The PDK used here is ASAP7 with modified .lib files: the timing, capacitance and power values were changed, while the .lef, .gds and wire RC files are unchanged. All results below are for the modified .lib, and differ from what the original PDK gives.

`config.mk`:
```
export PLATFORM = asap7
export DESIGN_NAME = regfile_wb_bank
export DESIGN_NICKNAME = d
export VERILOG_FILES = /design/src/rtl/rv_core_pkg.sv /design/src/rtl/wr_decode32.sv /design/src/rtl/regfile_wb_bank.sv
export SDC_FILE = /design/constraint.sdc
export NUM_CORES = 2
export LEC_CHECK = 0
export BC_NLDM_LIB_FILES = /design/modified/asap7sc7p5t_AO_RVT_FF_nldm_211120.lib /design/modified/asap7sc7p5t_INVBUF_RVT_FF_nldm_220122.lib /design/modified/asap7sc7p5t_OA_RVT_FF_nldm_211120.lib /design/modified/asap7sc7p5t_SIMPLE_RVT_FF_nldm_211120.lib /design/modified/asap7sc7p5t_SEQ_RVT_FF_nldm_220123.lib
export BUFFER_PORTS_ARGS = -buffer_cell BUFx2_ASAP7_75t_R
export CAP_MARGIN = 20
export CORE_ASPECT_RATIO = 0.9
export CORE_MARGIN = 1
export CORE_UTILIZATION = 55
export CORNER = BC
export CTS_BUF_LIST = BUFx2_ASAP7_75t_R BUFx4_ASAP7_75t_R BUFx8_ASAP7_75t_R
export DETAILED_ROUTE_END_ITERATION = 8
export GPL_TIMING_DRIVEN = 0
export HOLD_SLACK_MARGIN = 2.0
export PLACE_DENSITY = 0.75
export SYNTH_ARGS = -nofsm -noshare
export SYNTH_HDL_FRONTEND = slang
export SYNTH_SLANG_ARGS = --single-unit
```
`constraint.sdc`:
```
# times in ps, capacitances in fF
create_clock -name clk -period 230 [get_ports clk]
set_input_delay 46 -clock clk [delete_from_list [all_inputs] [get_ports clk]]
set_output_delay 46 -clock clk [all_outputs]
set_load 10 [all_outputs]
```
`src/rtl/rv_core_pkg.sv`:
```
// Shared core parameters and types for the integer register file.
package rv_core_pkg;

    localparam int unsigned XLEN = 32;
    localparam int unsigned NREG = 32;
    localparam int unsigned AW   = 5;

    typedef logic [AW-1:0]   reg_addr_t;
    typedef logic [XLEN-1:0] xword_t;

    localparam reg_addr_t REG_ZERO = '0;

endpackage

```
`src/rtl/wr_decode32.sv`:
```
// 5-to-32 one-hot write-enable decoder; bit i = (addr == i) & en.
module wr_decode32
    import rv_core_pkg::*;
(
    input  logic [AW-1:0]   addr,
    input  logic            en,
    output logic [NREG-1:0] mask
);

    always_comb begin
        mask = '0;
        for (int i = 0; i < NREG; i++) begin
            mask[i] = (addr == reg_addr_t'(i)) & en;
        end
    end

endmodule

```
`src/rtl/regfile_wb_bank.sv`:
```
// 32x32 register file with a one-cycle staged write port and two bypassing read ports.
module regfile_wb_bank #(
    parameter int unsigned XLEN = rv_core_pkg::XLEN,
    parameter int unsigned NREG = rv_core_pkg::NREG,
    parameter int unsigned AW   = rv_core_pkg::AW
) (
    input  logic            clk,
    input  logic            rst,
    input  logic            wb_we,
    input  logic [AW-1:0]   wb_rd,
    input  logic [XLEN-1:0] wb_data,
    input  logic [AW-1:0]   rs1_addr,
    input  logic [AW-1:0]   rs2_addr,
    output logic [XLEN-1:0] rs1_data,
    output logic [XLEN-1:0] rs2_data,
    output logic            wr_pending
);

    logic            st_valid_d, st_valid_q;
    logic [AW-1:0]   st_rd_q;
    logic [XLEN-1:0] st_data_q;
    logic [NREG-1:0] we_mask;
    logic [XLEN-1:0] regs_q [NREG];

    // x0 writes are dropped here so the stage never targets x0.
    assign st_valid_d = wb_we && (wb_rd != rv_core_pkg::REG_ZERO);

    always_ff @(posedge clk) begin
        if (rst) begin
            st_valid_q <= 1'b0;
            st_rd_q    <= '0;
            st_data_q  <= '0;
        end else begin
            st_valid_q <= st_valid_d;
            st_rd_q    <= wb_rd;
            st_data_q  <= wb_data;
        end
    end

    wr_decode32 u_wr_decode32 (
        .addr (st_rd_q),
        .en   (st_valid_q),
        .mask (we_mask)
    );

    // Entry 0 exists but its enable can never be set.
    always_ff @(posedge clk) begin
        if (rst) begin
            for (int i = 0; i < NREG; i++) begin
                regs_q[i] <= '0;
            end
        end else begin
            for (int i = 0; i < NREG; i++) begin
                if (we_mask[i]) begin
                    regs_q[i] <= st_data_q;
                end
            end
        end
    end

    function automatic logic [XLEN-1:0] read_port(
        input logic [AW-1:0]   addr,
        input logic [XLEN-1:0] arr_word,
        input logic            st_valid,
        input logic [AW-1:0]   st_rd,
        input logic [XLEN-1:0] st_data
    );
        if (addr == rv_core_pkg::REG_ZERO) begin
            return '0;
        end else if (st_valid && (addr == st_rd)) begin
            return st_data;
        end else begin
            return arr_word;
        end
    endfunction

    assign rs1_data   = read_port(rs1_addr, regs_q[rs1_addr], st_valid_q, st_rd_q, st_data_q);
    assign rs2_data   = read_port(rs2_addr, regs_q[rs2_addr], st_valid_q, st_rd_q, st_data_q);
    assign wr_pending = st_valid_q;

endmodule

```
`asap7_excerpts/config.mk`:
```
# Excerpt of asap7/config.mk
# The design's config.mk overrides what is set with ?=.
export DONT_USE_CELLS          = *x1p*_ASAP7* *xp*_ASAP7*
export DONT_USE_CELLS          += SDF* ICG*
export PLACE_DENSITY ?= 0.60
export MIN_ROUTING_LAYER       ?= M2
export MIN_CLK_ROUTING_LAYER   ?= M4
export MAX_ROUTING_LAYER       ?= M7
```
`asap7_excerpts/tech.lef`:
```
# Excerpt of asap7/lef/asap7_tech_1x_201209.lef
LAYER M2
  TYPE ROUTING ;
  DIRECTION HORIZONTAL ;
  WIDTH 0.018 ;
  PITCH 0.045 0.036 ;
END M2
LAYER M3
  TYPE ROUTING ;
  DIRECTION VERTICAL ;
  PITCH 0.036 ;
  WIDTH 0.018 ;
END M3
LAYER M4
  TYPE ROUTING ;
  DIRECTION HORIZONTAL ;
  PITCH 0.048 ;
  WIDTH 0.024 ;
END M4
LAYER M5
  TYPE ROUTING ;
  DIRECTION VERTICAL ;
  PITCH 0.048 ;
  WIDTH 0.024 ;
END M5
LAYER M6
  TYPE ROUTING ;
  DIRECTION HORIZONTAL ;
  PITCH 0.064 ;
  WIDTH 0.032 ;
END M6
LAYER M7
  TYPE ROUTING ;
  DIRECTION VERTICAL ;
  PITCH 0.064 ;
  WIDTH 0.032 ;
  TYPE ROUTING ;
  DIRECTION VERTICAL ;
END M7
# Excerpt of asap7/lef/asap7sc7p5t_28_R_1x_220121a.lef
SITE asap7sc7p5t
  CLASS CORE ;
  SIZE 0.054 BY 0.270 ;
END asap7sc7p5t
```
`asap7_excerpts/setRC.tcl`:
```
# Excerpt of asap7/setRC.tcl
# Resistance in kohm and capacitance in fF, per um of wire. Final timing uses extracted values instead.
set_layer_rc -layer M2 -resistance 4.62311E-02 -capacitance 1.84542E-01
set_layer_rc -layer M3 -resistance 3.63251E-02 -capacitance 1.53955E-01
set_layer_rc -layer M4 -resistance 2.03083E-02 -capacitance 1.89434E-01
set_layer_rc -layer M5 -resistance 1.93005E-02 -capacitance 1.71593E-01
set_layer_rc -layer M6 -resistance 1.18619E-02 -capacitance 1.76146E-01
set_layer_rc -layer M7 -resistance 1.25311E-02 -capacitance 1.47030E-01
set_wire_rc -signal -resistance 3.23151E-02 -capacitance 1.73323E-01
set_wire_rc -clock -resistance 5.13971E-02 -capacitance 1.44549E-01
```
`asap7_excerpts/modified/cells.lib`:
```
/* Modified .lib (not the original ASAP7 values) */
/* An excerpt, not the whole library; the values are the modified ones that the flow read. Cells:
   for some kinds of gate, the type with the most total area after synthesis. It also covers part of
   the worst setup path after synthesis. Delay tables are given for some arcs of that path, cut to
   the rows and columns near its slews and loads. Of an arc's conditions, only those that set its
   delay on the path are kept. The other tables are samples, cut to their first index points. All
   files have the units and conditions of the first. Other cells, attributes and tables are omitted.
   */
/* /design/modified/asap7sc7p5t_AO_RVT_FF_nldm_211120.lib (modified) */
library (asap7sc7p5t_AO_RVT_FF_nldm_211120) {
  delay_model : table_lookup;
  capacitive_load_unit (1,ff);
  leakage_power_unit : "1pW";
  time_unit : "1ps";
  voltage_unit : "1V";
  input_threshold_pct_fall : 50;
  input_threshold_pct_rise : 50;
  nom_voltage : 0.77;
  output_threshold_pct_fall : 50;
  output_threshold_pct_rise : 50;
  slew_lower_threshold_pct_fall : 10;
  slew_lower_threshold_pct_rise : 10;
  slew_upper_threshold_pct_fall : 90;
  slew_upper_threshold_pct_rise : 90;
  lu_table_template (delay_template_7x7_x1) {
    variable_1 : input_net_transition;
    variable_2 : total_output_net_capacitance;
  }
  cell (AO21x1_ASAP7_75t_R) {
    area : 0.08748;
    leakage_power () {
      value : 132.864;
    }
    pin (Y) {
      direction : output;
      function : "(A1 * A2) + (B)";
      timing () {
        related_pin : "B";
        timing_sense : positive_unate;
        timing_type : combinational;
        when : "(!A1 * A2)";
        cell_rise (delay_template_7x7_x1) {
          index_1 ("5, 10, 20");
          index_2 ("0.72, 1.44");
          values ( \
            "6.51609, 7.86095", \
            "7.45403, 8.78119", \
            "8.79058, 10.1452" \
          );
        }
      }
    }
    pin (A1) {
      direction : input;
      capacitance : 0.74401;
    }
    pin (A2) {
      direction : input;
      capacitance : 0.761008;
    }
    pin (B) {
      direction : input;
      capacitance : 0.761356;
    }
  }
}
/* /design/modified/asap7sc7p5t_INVBUF_RVT_FF_nldm_220122.lib (modified) */
library (asap7sc7p5t_INVBUF_RVT_FF_nldm_211120) {
  lu_table_template (delay_template_7x7_x1) {
    variable_1 : input_net_transition;
    variable_2 : total_output_net_capacitance;
  }
  cell (BUFx2_ASAP7_75t_R) {
    area : 0.0729;
    leakage_power () {
      value : 164.39;
    }
    pin (Y) {
      direction : output;
      function : "A";
      timing () {
        related_pin : "A";
        timing_sense : positive_unate;
        timing_type : combinational;
        cell_rise (delay_template_7x7_x1) {
          index_1 ("5, 10, 20");
          index_2 ("1.44, 2.88, 5.76");
          values ( \
            "7.6998, 9.08748, 11.5481", \
            "8.625, 10.0091, 12.4713", \
            "10.2646, 11.6401, 14.096" \
          );
        }
      }
    }
    pin (A) {
      direction : input;
      capacitance : 0.588583;
    }
  }
  cell (INVx1_ASAP7_75t_R) {
    area : 0.04374;
    leakage_power () {
      value : 61.6446;
    }
    pin (Y) {
      direction : output;
      function : "!A";
      timing () {
        related_pin : "A";
        timing_sense : negative_unate;
        timing_type : combinational;
        cell_rise (delay_template_7x7_x1) {
          index_1 ("5, 10");
          index_2 ("0.72, 1.44");
          values ( \
            "3.80956, 5.2581", \
            "4.89367, 6.49158" \
          );
        }
      }
    }
    pin (A) {
      direction : input;
      capacitance : 0.690553;
    }
  }
}
/* /design/modified/asap7sc7p5t_OA_RVT_FF_nldm_211120.lib (modified) */
library (asap7sc7p5t_OA_RVT_FF_nldm_211120) {
  lu_table_template (delay_template_7x7_x1) {
    variable_1 : input_net_transition;
    variable_2 : total_output_net_capacitance;
  }
  power_lut_template (power_template_7x7_x1) {
    variable_1 : input_transition_time;
    variable_2 : total_output_net_capacitance;
  }
  cell (OA211x2_ASAP7_75t_R) {
    area : 0.11664;
    leakage_power () {
      value : 234.023;
    }
    pin (Y) {
      direction : output;
      function : "(A1 * B * C) + (A2 * B * C)";
      timing () {
        related_pin : "B";
        timing_sense : positive_unate;
        timing_type : combinational;
        when : "(A1 * !A2 * C)";
        cell_rise (delay_template_7x7_x1) {
          index_1 ("5, 10");
          index_2 ("1.44, 2.88, 5.76");
          values ( \
            "11.9912, 13.7154, 16.5814", \
            "12.6028, 14.3265, 17.1938" \
          );
        }
      }
      internal_power () {
        related_pin : "C";
        when : "(!A1 * A2 * B)";
        rise_power (power_template_7x7_x1) {
          index_1 ("5, 10, 20");
          index_2 ("1.44, 2.88, 5.76");
          values ( \
            "0.234615, 0.240748, 0.250188", \
            "0.232439, 0.238365, 0.247886", \
            "0.229739, 0.234745, 0.237665" \
          );
        }
      }
    }
    pin (A1) {
      direction : input;
      capacitance : 0.741397;
    }
    pin (A2) {
      direction : input;
      capacitance : 0.781474;
    }
    pin (B) {
      direction : input;
      capacitance : 0.598713;
    }
    pin (C) {
      direction : input;
      capacitance : 0.612748;
    }
  }
}
/* /design/modified/asap7sc7p5t_SIMPLE_RVT_FF_nldm_211120.lib (modified) */
library (asap7sc7p5t_SIMPLE_RVT_FF_nldm_250407) {
  lu_table_template (delay_template_7x7) {
    variable_1 : input_net_transition;
    variable_2 : total_output_net_capacitance;
  }
  power_lut_template (power_template_7x7) {
    variable_1 : input_transition_time;
    variable_2 : total_output_net_capacitance;
  }
  cell (AND3x1_ASAP7_75t_R) {
    area : 0.08748;
    cell_leakage_power : 85.7615;
    leakage_power () {
      value : 85.7615;
    }
    pin (Y) {
      direction : output;
      function : "(A * B * C)";
    }
    pin (A) {
      direction : input;
      capacitance : 0.725187;
    }
    pin (B) {
      direction : input;
      capacitance : 0.679816;
    }
    pin (C) {
      direction : input;
      capacitance : 0.716413;
    }
  }
  cell (AND4x1_ASAP7_75t_R) {
    area : 0.10206;
    pin (Y) {
      direction : output;
      function : "(A * B * C * D)";
      timing () {
        related_pin : "D";
        timing_sense : positive_unate;
        timing_type : combinational;
        cell_rise (delay_template_7x7) {
          index_1 ("5, 10, 20");
          index_2 ("0.72, 1.44, 2.88, 5.76, 11.52, 23.04");
          values ( \
            "21.1099, 23.9392, 28.6845, 36.9117, 52.1321, 81.8452", \
            "21.6948, 24.5216, 29.2608, 37.4912, 52.7152, 82.4264", \
            "22.7141, 25.5405, 30.2761, 38.5102, 53.7313, 83.4475" \
          );
        }
      }
    }
    pin (A) {
      direction : input;
      capacitance : 0.729925;
    }
    pin (B) {
      direction : input;
      capacitance : 0.681383;
    }
    pin (C) {
      direction : input;
      capacitance : 0.679443;
    }
    pin (D) {
      direction : input;
      capacitance : 0.699362;
    }
  }
  cell (NAND2x1_ASAP7_75t_R) {
    area : 0.08748;
    cell_leakage_power : 89.0878;
    leakage_power () {
      value : 89.0878;
    }
    pin (Y) {
      direction : output;
      function : "(!A) + (!B)";
      timing () {
        related_pin : "A";
        timing_sense : negative_unate;
        timing_type : combinational;
        cell_rise (delay_template_7x7) {
          index_1 ("5, 10, 20");
          index_2 ("0.72, 1.44");
          values ( \
            "4.57541, 5.75675", \
            "5.54245, 6.73084", \
            "7.25364, 8.66763" \
          );
        }
      }
      internal_power () {
        related_pin : "B";
        rise_power (power_template_7x7) {
          index_1 ("5, 10");
          index_2 ("0.72, 1.44, 2.88");
          values ( \
            "0.152805, 0.167066, 0.180113", \
            "0.139367, 0.15174, 0.16613" \
          );
        }
      }
    }
    pin (A) {
      direction : input;
      capacitance : 1.55373;
    }
    pin (B) {
      direction : input;
      capacitance : 1.55599;
    }
  }
  cell (NOR2x1_ASAP7_75t_R) {
    area : 0.08748;
    cell_leakage_power : 68.3506;
    leakage_power () {
      value : 68.3506;
    }
    pin (Y) {
      direction : output;
      function : "(!A * !B)";
      timing () {
        related_pin : "A";
        timing_sense : negative_unate;
        timing_type : combinational;
        cell_rise (delay_template_7x7) {
          index_1 ("5, 10");
          index_2 ("0.72, 1.44, 2.88");
          values ( \
            "5.56019, 7.10824, 10.136", \
            "6.55892, 8.15638, 11.1993" \
          );
        }
      }
    }
    pin (A) {
      direction : input;
      capacitance : 1.23107;
    }
    pin (B) {
      direction : input;
      capacitance : 1.24773;
    }
  }
  cell (OR2x2_ASAP7_75t_R) {
    area : 0.08748;
    pin (Y) {
      direction : output;
      function : "(A) + (B)";
      timing () {
        related_pin : "B";
        timing_sense : positive_unate;
        timing_type : combinational;
        cell_rise (delay_template_7x7) {
          index_1 ("10, 20, 40");
          index_2 ("1.44, 2.88, 5.76");
          values ( \
            "9.0258, 10.4332, 12.9205", \
            "10.6916, 12.0973, 14.5859", \
            "13.0099, 14.4536, 16.9823" \
          );
        }
      }
    }
    pin (A) {
      direction : input;
      capacitance : 0.665978;
    }
    pin (B) {
      direction : input;
      capacitance : 0.663569;
    }
  }
  cell (OR3x1_ASAP7_75t_R) {
    area : 0.08748;
    cell_leakage_power : 85.9119;
    leakage_power () {
      value : 85.9119;
    }
    pin (Y) {
      direction : output;
      function : "(A) + (B) + (C)";
    }
    pin (A) {
      direction : input;
      capacitance : 0.758286;
    }
    pin (B) {
      direction : input;
      capacitance : 0.711297;
    }
    pin (C) {
      direction : input;
      capacitance : 0.749671;
    }
  }
  cell (XOR2x2_ASAP7_75t_R) {
    area : 0.16038;
    cell_leakage_power : 219.231;
    leakage_power () {
      value : 219.231;
    }
    pin (Y) {
      direction : output;
      function : "(A * !B) + (!A * B)";
      timing () {
        related_pin : "B";
        timing_sense : non_unate;
        timing_type : combinational;
        cell_rise (delay_template_7x7) {
          index_1 ("10, 20, 40");
          index_2 ("1.44, 2.88, 5.76");
          values ( \
            "17.0127, 18.7719, 21.7662", \
            "18.996, 20.7537, 23.7496", \
            "21.9633, 23.7132, 26.7051" \
          );
        }
      }
    }
    pin (A) {
      direction : input;
      capacitance : 1.39416;
    }
    pin (B) {
      direction : input;
      capacitance : 1.51444;
    }
  }
}
/* /design/modified/asap7sc7p5t_SEQ_RVT_FF_nldm_220123.lib (modified) */
library (asap7sc7p5t_SEQ_RVT_FF_nldm_220123) {
  lu_table_template (delay_template_7x7) {
    variable_1 : input_net_transition;
    variable_2 : total_output_net_capacitance;
  }
  power_lut_template (passive_power_template_7x1) {
    variable_1 : input_transition_time;
  }
  cell (DFFHQNx1_ASAP7_75t_R) {
    area : 0.2916;
    leakage_power () {
      value : 213.991;
    }
    pin (QN) {
      direction : output;
      function : "IQN";
      timing () {
        related_pin : "CLK";
        timing_sense : non_unate;
        timing_type : rising_edge;
        cell_rise (delay_template_7x7) {
          index_1 ("5, 10");
          index_2 ("0.72, 1.44");
          values ( \
            "22.2782, 24.4769", \
            "23.3163, 25.4887" \
          );
        }
      }
    }
    pin (CLK) {
      direction : input;
      capacitance : 0.720374;
      internal_power () {
        when : "(!D * !QN)";
        fall_power (passive_power_template_7x1) {
          index_1 ("5, 10");
          values ( \
            "0.686142, 0.680603" \
          );
        }
      }
    }
    pin (D) {
      direction : input;
      capacitance : 0.857463;
    }
    ff (IQN,IQNN) {
      clocked_on : "CLK";
      next_state : "!D";
    }
  }
}
```
Results with the modified .lib:
Yosys cells after proc, flatten, opt, wreduce, memory -nomap -nowiden
Memory sizes are Yosys's and may differ from the RTL's.
Index checks and enable logic that the tools add are counted.
{"block": "op_classes", "eq_ne": 33, "muxes": 134, "bitwise": 64, "n_reduce_logical": 7}
{"op": "32-bit 2-to-1 mux", "count": 36}
{"op": "1-bit 2-to-1 mux", "count": 98}
{"op": "5-bit == test, second input constant", "count": 16}
{"op": "5-bit by 4-bit == test with 1-bit output, second input constant", "count": 8}
{"op": "1-bit AND", "count": 32}
{"op": "1-bit bitwise OR", "count": 32}
{"op": "5-bit by 3-bit == test with 1-bit output, second input constant", "count": 4}
{"op": "5-bit zero test", "count": 3}
{"op": "5-bit by 2-bit == test with 1-bit output, second input constant", "count": 2}
{"op": "5-bit == test", "count": 2}
{"op": "5-bit by 1-bit == test with 1-bit output, second input constant", "count": 1}
{"op": "5-bit nonzero test", "count": 1}
{"op": "1-bit logical AND", "count": 3}
{"block": "word_totals", "ff_bits": 38, "mem_bits_rw": 1024, "output_inout_bits": 65, "word_cells": 242, "mem_count": 1}
{"memory": "regs_q", "words": 32, "word_bits": 32, "read_ports": 2, "rd_clocked_by_memory_dff": 0, "write_ports": 32, "line_no": "regfile_wb_bank.sv:23", "text": "logic [XLEN-1:0] regs_q [NREG];"}

Depth between registers and ports, before layout
{"block": "logic_depth", "depth_word": 6, "depth_mapped": 11, "depth_no_buf": 6}

Cells and area by module
Synthesis repeated with hierarchy kept, for this count alone.
{"block": "unflattened", "cells_unflattened": 8046, "area_unflattened_um2": 936.882}
{"module": "regfile_wb_bank", "instances": 1, "cells_each": 7992, "area_each_um2": 931.852}
{"module": "wr_decode32", "instances": 1, "cells_each": 54, "area_each_um2": 5.030}

Worst setup path before layout
OpenSTA, ideal clock, no wires.
{"block": "synth_path", "path_type": "input port to output port", "start": "input port rs1_addr[3]", "end": "output port rs1_data[24]", "arrival_ps": 182.8, "required_ps": 184.0, "setup_slack_ps": 1.2, "cell_stages": 8, "path_buffers": 2, "cell_sequence": "BUFx2 -> XOR2x2 -> AND4x1 -> OA211x2 -> BUFx3 -> OR2x2 -> AO21x1 -> AND4x1"}
{"block": "synth_between", "elab_chain_cells": 4}
{"element": "start: declaration", "line_no": "regfile_wb_bank.sv:12", "text": "input logic [AW-1:0] rs1_addr,"}
{"element": "parallel branches: the longest is 3 deep, another holds memory 32 x 32 bit"}
{"element": "32-bit 2-to-1 mux (*)", "line_no": "regfile_wb_bank.sv:68", "text": "if (addr == rv_core_pkg::REG_ZERO) begin"}
{"element": "end: declaration", "line_no": "regfile_wb_bank.sv:14", "text": "output logic [XLEN-1:0] rs1_data,"}
Mark *: on every way between the ends.

Worst setup path after layout
{"block": "layout_path", "start": "input port rs2_addr[1]", "end": "output port rs2_data[6]"}
{"block": "layout_between", "elab_chain_cells": 4}
{"element": "start: declaration", "line_no": "regfile_wb_bank.sv:13", "text": "input logic [AW-1:0] rs2_addr,"}
{"element": "parallel branches: the longest is 3 deep, another holds memory 32 x 32 bit"}
{"element": "32-bit 2-to-1 mux (*)", "line_no": "regfile_wb_bank.sv:68"}
{"element": "end: declaration", "line_no": "regfile_wb_bank.sv:15", "text": "output logic [XLEN-1:0] rs2_data,"}
Marked as above.

The excerpt's cells in the synthesized netlist
{"cell": "DFFHQNx1", "count": 1062, "area_um2": 309.679}
{"cell": "OA211x2", "count": 1402, "area_um2": 163.529}
{"cell": "NAND2x1", "count": 1263, "area_um2": 110.487}
{"cell": "OR3x1", "count": 728, "area_um2": 63.685}
{"cell": "BUFx2", "count": 777, "area_um2": 56.643}
{"cell": "INVx1", "count": 690, "area_um2": 30.181}
{"cell": "AO21x1", "count": 298, "area_um2": 26.069}
{"cell": "AND3x1", "count": 149, "area_um2": 13.035}
{"cell": "NOR2x1", "count": 147, "area_um2": 12.860}
{"cell": "OR2x2", "count": 36, "area_um2": 3.149}
{"cell": "XOR2x2", "count": 5, "area_um2": 0.802}
{"cell": "AND4x1", "count": 5, "area_um2": 0.510}
{"cell": "other types (23)", "count": 984, "area_um2": 115.415}
{"cell": "total", "count": 7546, "area_um2": 906.045}

Slew, load and delay along the worst setup path after synthesis
OpenSTA, ideal clock, no wires.
{"block": "synth_launch", "path_type": "input port to output port", "input_arrival_ps": 46.0}
{"cell": "BUFx2", "pins": "A to Y", "edges": "rise to rise", "input_slew_ps": 0.0, "fanout": 6, "load_cap_fF": 5.20, "arc_delay_ps": 10.1}
{"cell": "XOR2x2", "pins": "B to Y", "edges": "rise to rise", "input_slew_ps": 11.0, "fanout": 1, "load_cap_fF": 0.70, "arc_delay_ps": 16.3}
{"cell": "AND4x1", "pins": "D to Y", "edges": "rise to rise", "input_slew_ps": 4.6, "fanout": 1, "load_cap_fF": 0.60, "arc_delay_ps": 20.6}
{"cell": "OA211x2", "pins": "B to Y", "edges": "rise to rise", "input_slew_ps": 9.5, "fanout": 3, "load_cap_fF": 2.03, "arc_delay_ps": 13.2}
{"cell": "BUFx3", "pins": "A to Y", "edges": "rise to rise", "input_slew_ps": 7.2, "fanout": 10, "load_cap_fF": 8.43, "arc_delay_ps": 11.6}
{"cell": "OR2x2", "pins": "B to Y", "edges": "rise to rise", "input_slew_ps": 11.9, "fanout": 3, "load_cap_fF": 2.22, "arc_delay_ps": 10.1}
{"cell": "AO21x1", "pins": "B to Y", "edges": "rise to rise", "input_slew_ps": 6.1, "fanout": 1, "load_cap_fF": 0.70, "arc_delay_ps": 6.7}
{"cell": "AND4x1", "pins": "D to Y", "edges": "rise to rise", "input_slew_ps": 4.8, "fanout": 1, "load_cap_fF": 10.00, "arc_delay_ps": 48.1}
{"block": "synth_path_end", "arrival_ps": 182.8, "required_ps": 184.0, "setup_slack_ps": 1.2}

Results with the modified .lib:
==> metrics <==
setup_tns -2515 ps; Remaining Overflow, GRT 0; CP max-delay cell BUFx2; Warnings, synthesis 1; crit path DAT 235 ps; Synth top area share between 30% and 40%; area of the multi-input gates approximately 500 sq um; DR vias/cell ~11; reg2reg path depth 8; via count a little over 90,000; ys flop type DFFHQNx1; R2R Setup Slk about 19 ps; Final Max Tran Viols 0; final hold viol count 0; failing checks setup timing; # clock sinks approximately 1,100; register area share after synthesis 34.2%; post-route clock period utilization 122%; status finished with violations; FFs w/ async S/R, synth 0%; core area 1640 sq um; crit-path max cell delay about 23 ps; # Max-Cap Violations 0; Syn Nets between 7,000 and 8,000; synthesized cell area approximately 900 sq um; CP bufs+invs 6; clock insertion delay at the later pin of the skew report between 50 and 60 ps; Worst-path clk slew ~8.5 ps; 1st-pass router iterations 8; FF+latch count, synth ~1,100; Routed wire per std cell roughly 5.5 microns; delay-heaviest family, CP buffers and inverters; largest vdd supply drop 9.44 mV; FF-to-FF Start st_rd_q[1]; clk_skew ~5.7 ps; final hold slack slightly above 10 ps; Crit. path cell count 10; Worst setup EP type primary output; Netlist cell types 35; Initial Util ~55%; Final nets 7,966; Tmin final 281 ps; CTS max path bufs 3; Layout fillers 8,742; max_slew headroom a little over three fifths; htree depth 4; number of diodes 0; CTS Buf Count roughly 140; Routed Antenna Nets 0; CTS tree built; top cells by area, synth DFFHQNx1, OA211x2, NAND2x1; critical path required time between 150 and 200 ps; Iter 0 DRT Violations about 4,100; gp weighted congestion between 0.8 and 0.9; Syn-to-layout area delta 8.16%; die height 40.5 microns; PwrDens between 15,000 and 20,000 nW/um^2; total global-route track usage approximately 29%; drt total wl 46,400 microns; crit path to rs2_data[6]; dpl hpwl between 30,000 and 40,000 microns; first-pass GRT wire length a little under 60,000 microns; share of cells above drive strength 1 roughly 38%; final setup fails 64; Util after Layout 59.8%; Die W 44.8 microns; sequential cell area 310 sq um; pin count of the biggest net entering global routing 17; Buffers on Ports around 110; crit path kind in -> out; path type of the worst min-delay path in -> reg; vias in the first global route a little over 70,000; Residual DRC 0; overall power roughly 17 mW; RSZ-0062 raised after global routing yes; Worst-Margin Slew approximately 120 ps; CTS root buf BUFx8; Leakage between 1000 and 1500 nW; Synth area leader DFFHQNx1; crit path launch rs2_addr[1]; Crit Path Max Fanout 10; Post-Syn Instances 7,546; Max Freq between 3 and 4 GHz; Rows between 100 and 150; pre-CTS setup slack -55.6 ps; setup ws final -50.6 ps; reg2reg end regs_q[16][30]; die footprint around 1800 sq um; crit path cell chain BUFx2 -> INVx1 -> BUFx3 -> BUFx3 -> BUFx2 -> OA211x2 -> OA33x2 -> AO32x1 -> AO21x1 -> BUFx6f; Syn Area/Cell ~0.12 sq um; Setup crit start kind primary input; IO Pins about 120
-- Yosys cell counts (all sizes together), types with 8 or more instances --
cell type     n
OA211      1402
NAND2      1263
DFFHQN     1062
BUF         875
OR3         728
INV         693
OAI21       473
AO21        298
NOR2        150
AND3        149
OA33        129
OA21         81
AND2         59
AO221        40
OR2          36
AO32         32
OR4          30
AO222        14
AOI21         8
-- layout make-up --
| class | count | area share, % |
|---|---|---|
| Buffer | 872 | 7.37 |
| Clock buffer | 150 | 2.68 |
| Clock inverter | 91 | 0.537 |
| Inverter | 693 | 3.11 |
| Multi-Input combinational cell | 4916 | 51.2 |
| Sequential cell | 1062 | 31.6 |
| Tap cell | 356 | 1.06 |
| Timing Repair Buffer | 227 | 2.45 |
-- worst min-delay path, delay by kind of cell --
| kind | cells | cell delay [ps] |
|---|---|---|
| buffers and inverters | 2 | 13 |
| AND/OR/NAND/NOR | 1 | 12 |
-- registers in the layout (all words and copies together) (netlist names) --
signal / flops
regs_q: 1024
st_data_q: 32
st_rd_q: 5
wr_pending: 1
-- what timing repair did --
action	in CTS	in global routing
pin swaps	14	43
resized for setup	246	211
setup buffers	15	54
cloned	3	8
endpoints found under the setup margin	64	64
hold endpoints to repair	38	0
hold buffers	44	0
-- per-layer routing --
| metal | global-route usage, % | routed length [microns] | vias to the layer above |
|---|---|---|---|
| M1 | - | - | 27300 |
| M2 | 52.2 | 10500 | 45900 |
| M3 | 46.0 | 17100 | 14200 |
| M4 | 28.5 | 12300 | 3615 |
| M5 | 17.7 | 5090 | 843 |
| M6 | 2.00 | 1240 | 65 |
| M7 | 0.533 | 188 | - |
-- per-stage QoR --
| stage | cell area, sq um | instances |
|---|---|---|
| 6_report | 980 | 8367 |
| 5_1_grt | 980 | 8367 |
| 4_1_cts | 968 | 8309 |
| 3_5_place_dp | 924 | 8007 |
| 3_3_place_gp | 924 | 8007 |
| 2_1_floorplan | 906 | 7546 |
-- layout by cell type, fill, tap and decap left out, types with 26 or more instances in the layout --
master and n:
OA211x2 1402, NAND2x1 1257, DFFHQNx1 1059, BUFx2 787, INVx1 733, OR3x1 728, OAI21x1 473, AO21x1 282
BUFx8 150, BUFx3 148, NOR2x1 146, AND3x1 143, OA33x2 129, BUFx6f 112, OA21x2 81, AND2x2 59
AO221x1 38, OR2x2 34, AO32x1 32, INVx2 31, BUFx4f 26
-- worst min-delay path by stage --
stage,from,to,cells after the start
4_1_cts,wb_data[1],st_data_q[1],3
6_report,wb_data[8],st_data_q[8],3
3_5_place_dp,regs_q[0][28],regs_q[0][28],2
3_3_place_gp,regs_q[16][30],regs_q[16][30],2
5_1_grt,wb_data[30],st_data_q[30],3
2_1_floorplan,regs_q[0][0],regs_q[0][0],2
-- logic make-up (layout without fill, tap and decap cells) --
logic type	count (synthesis)	in the layout	share of synthesized area [%]
XOR/XNOR	5	5	0.0885
AND/OR/NAND/NOR	2427	2427	23.6
flip-flops	1062	1062	34.2
buffers and inverters	1568	2033	10.6
AO/OA/AOI/OAI	2484	2484	31.6
-- where the power goes --
group / switching [mW] / internal [mW]
clock network: 3.47 / 3.08
registers: 0.0296 / 6.65
logic: 2.33 / 1.04
total: 5.82 / 10.8
(Power assumes the default switching activity.)
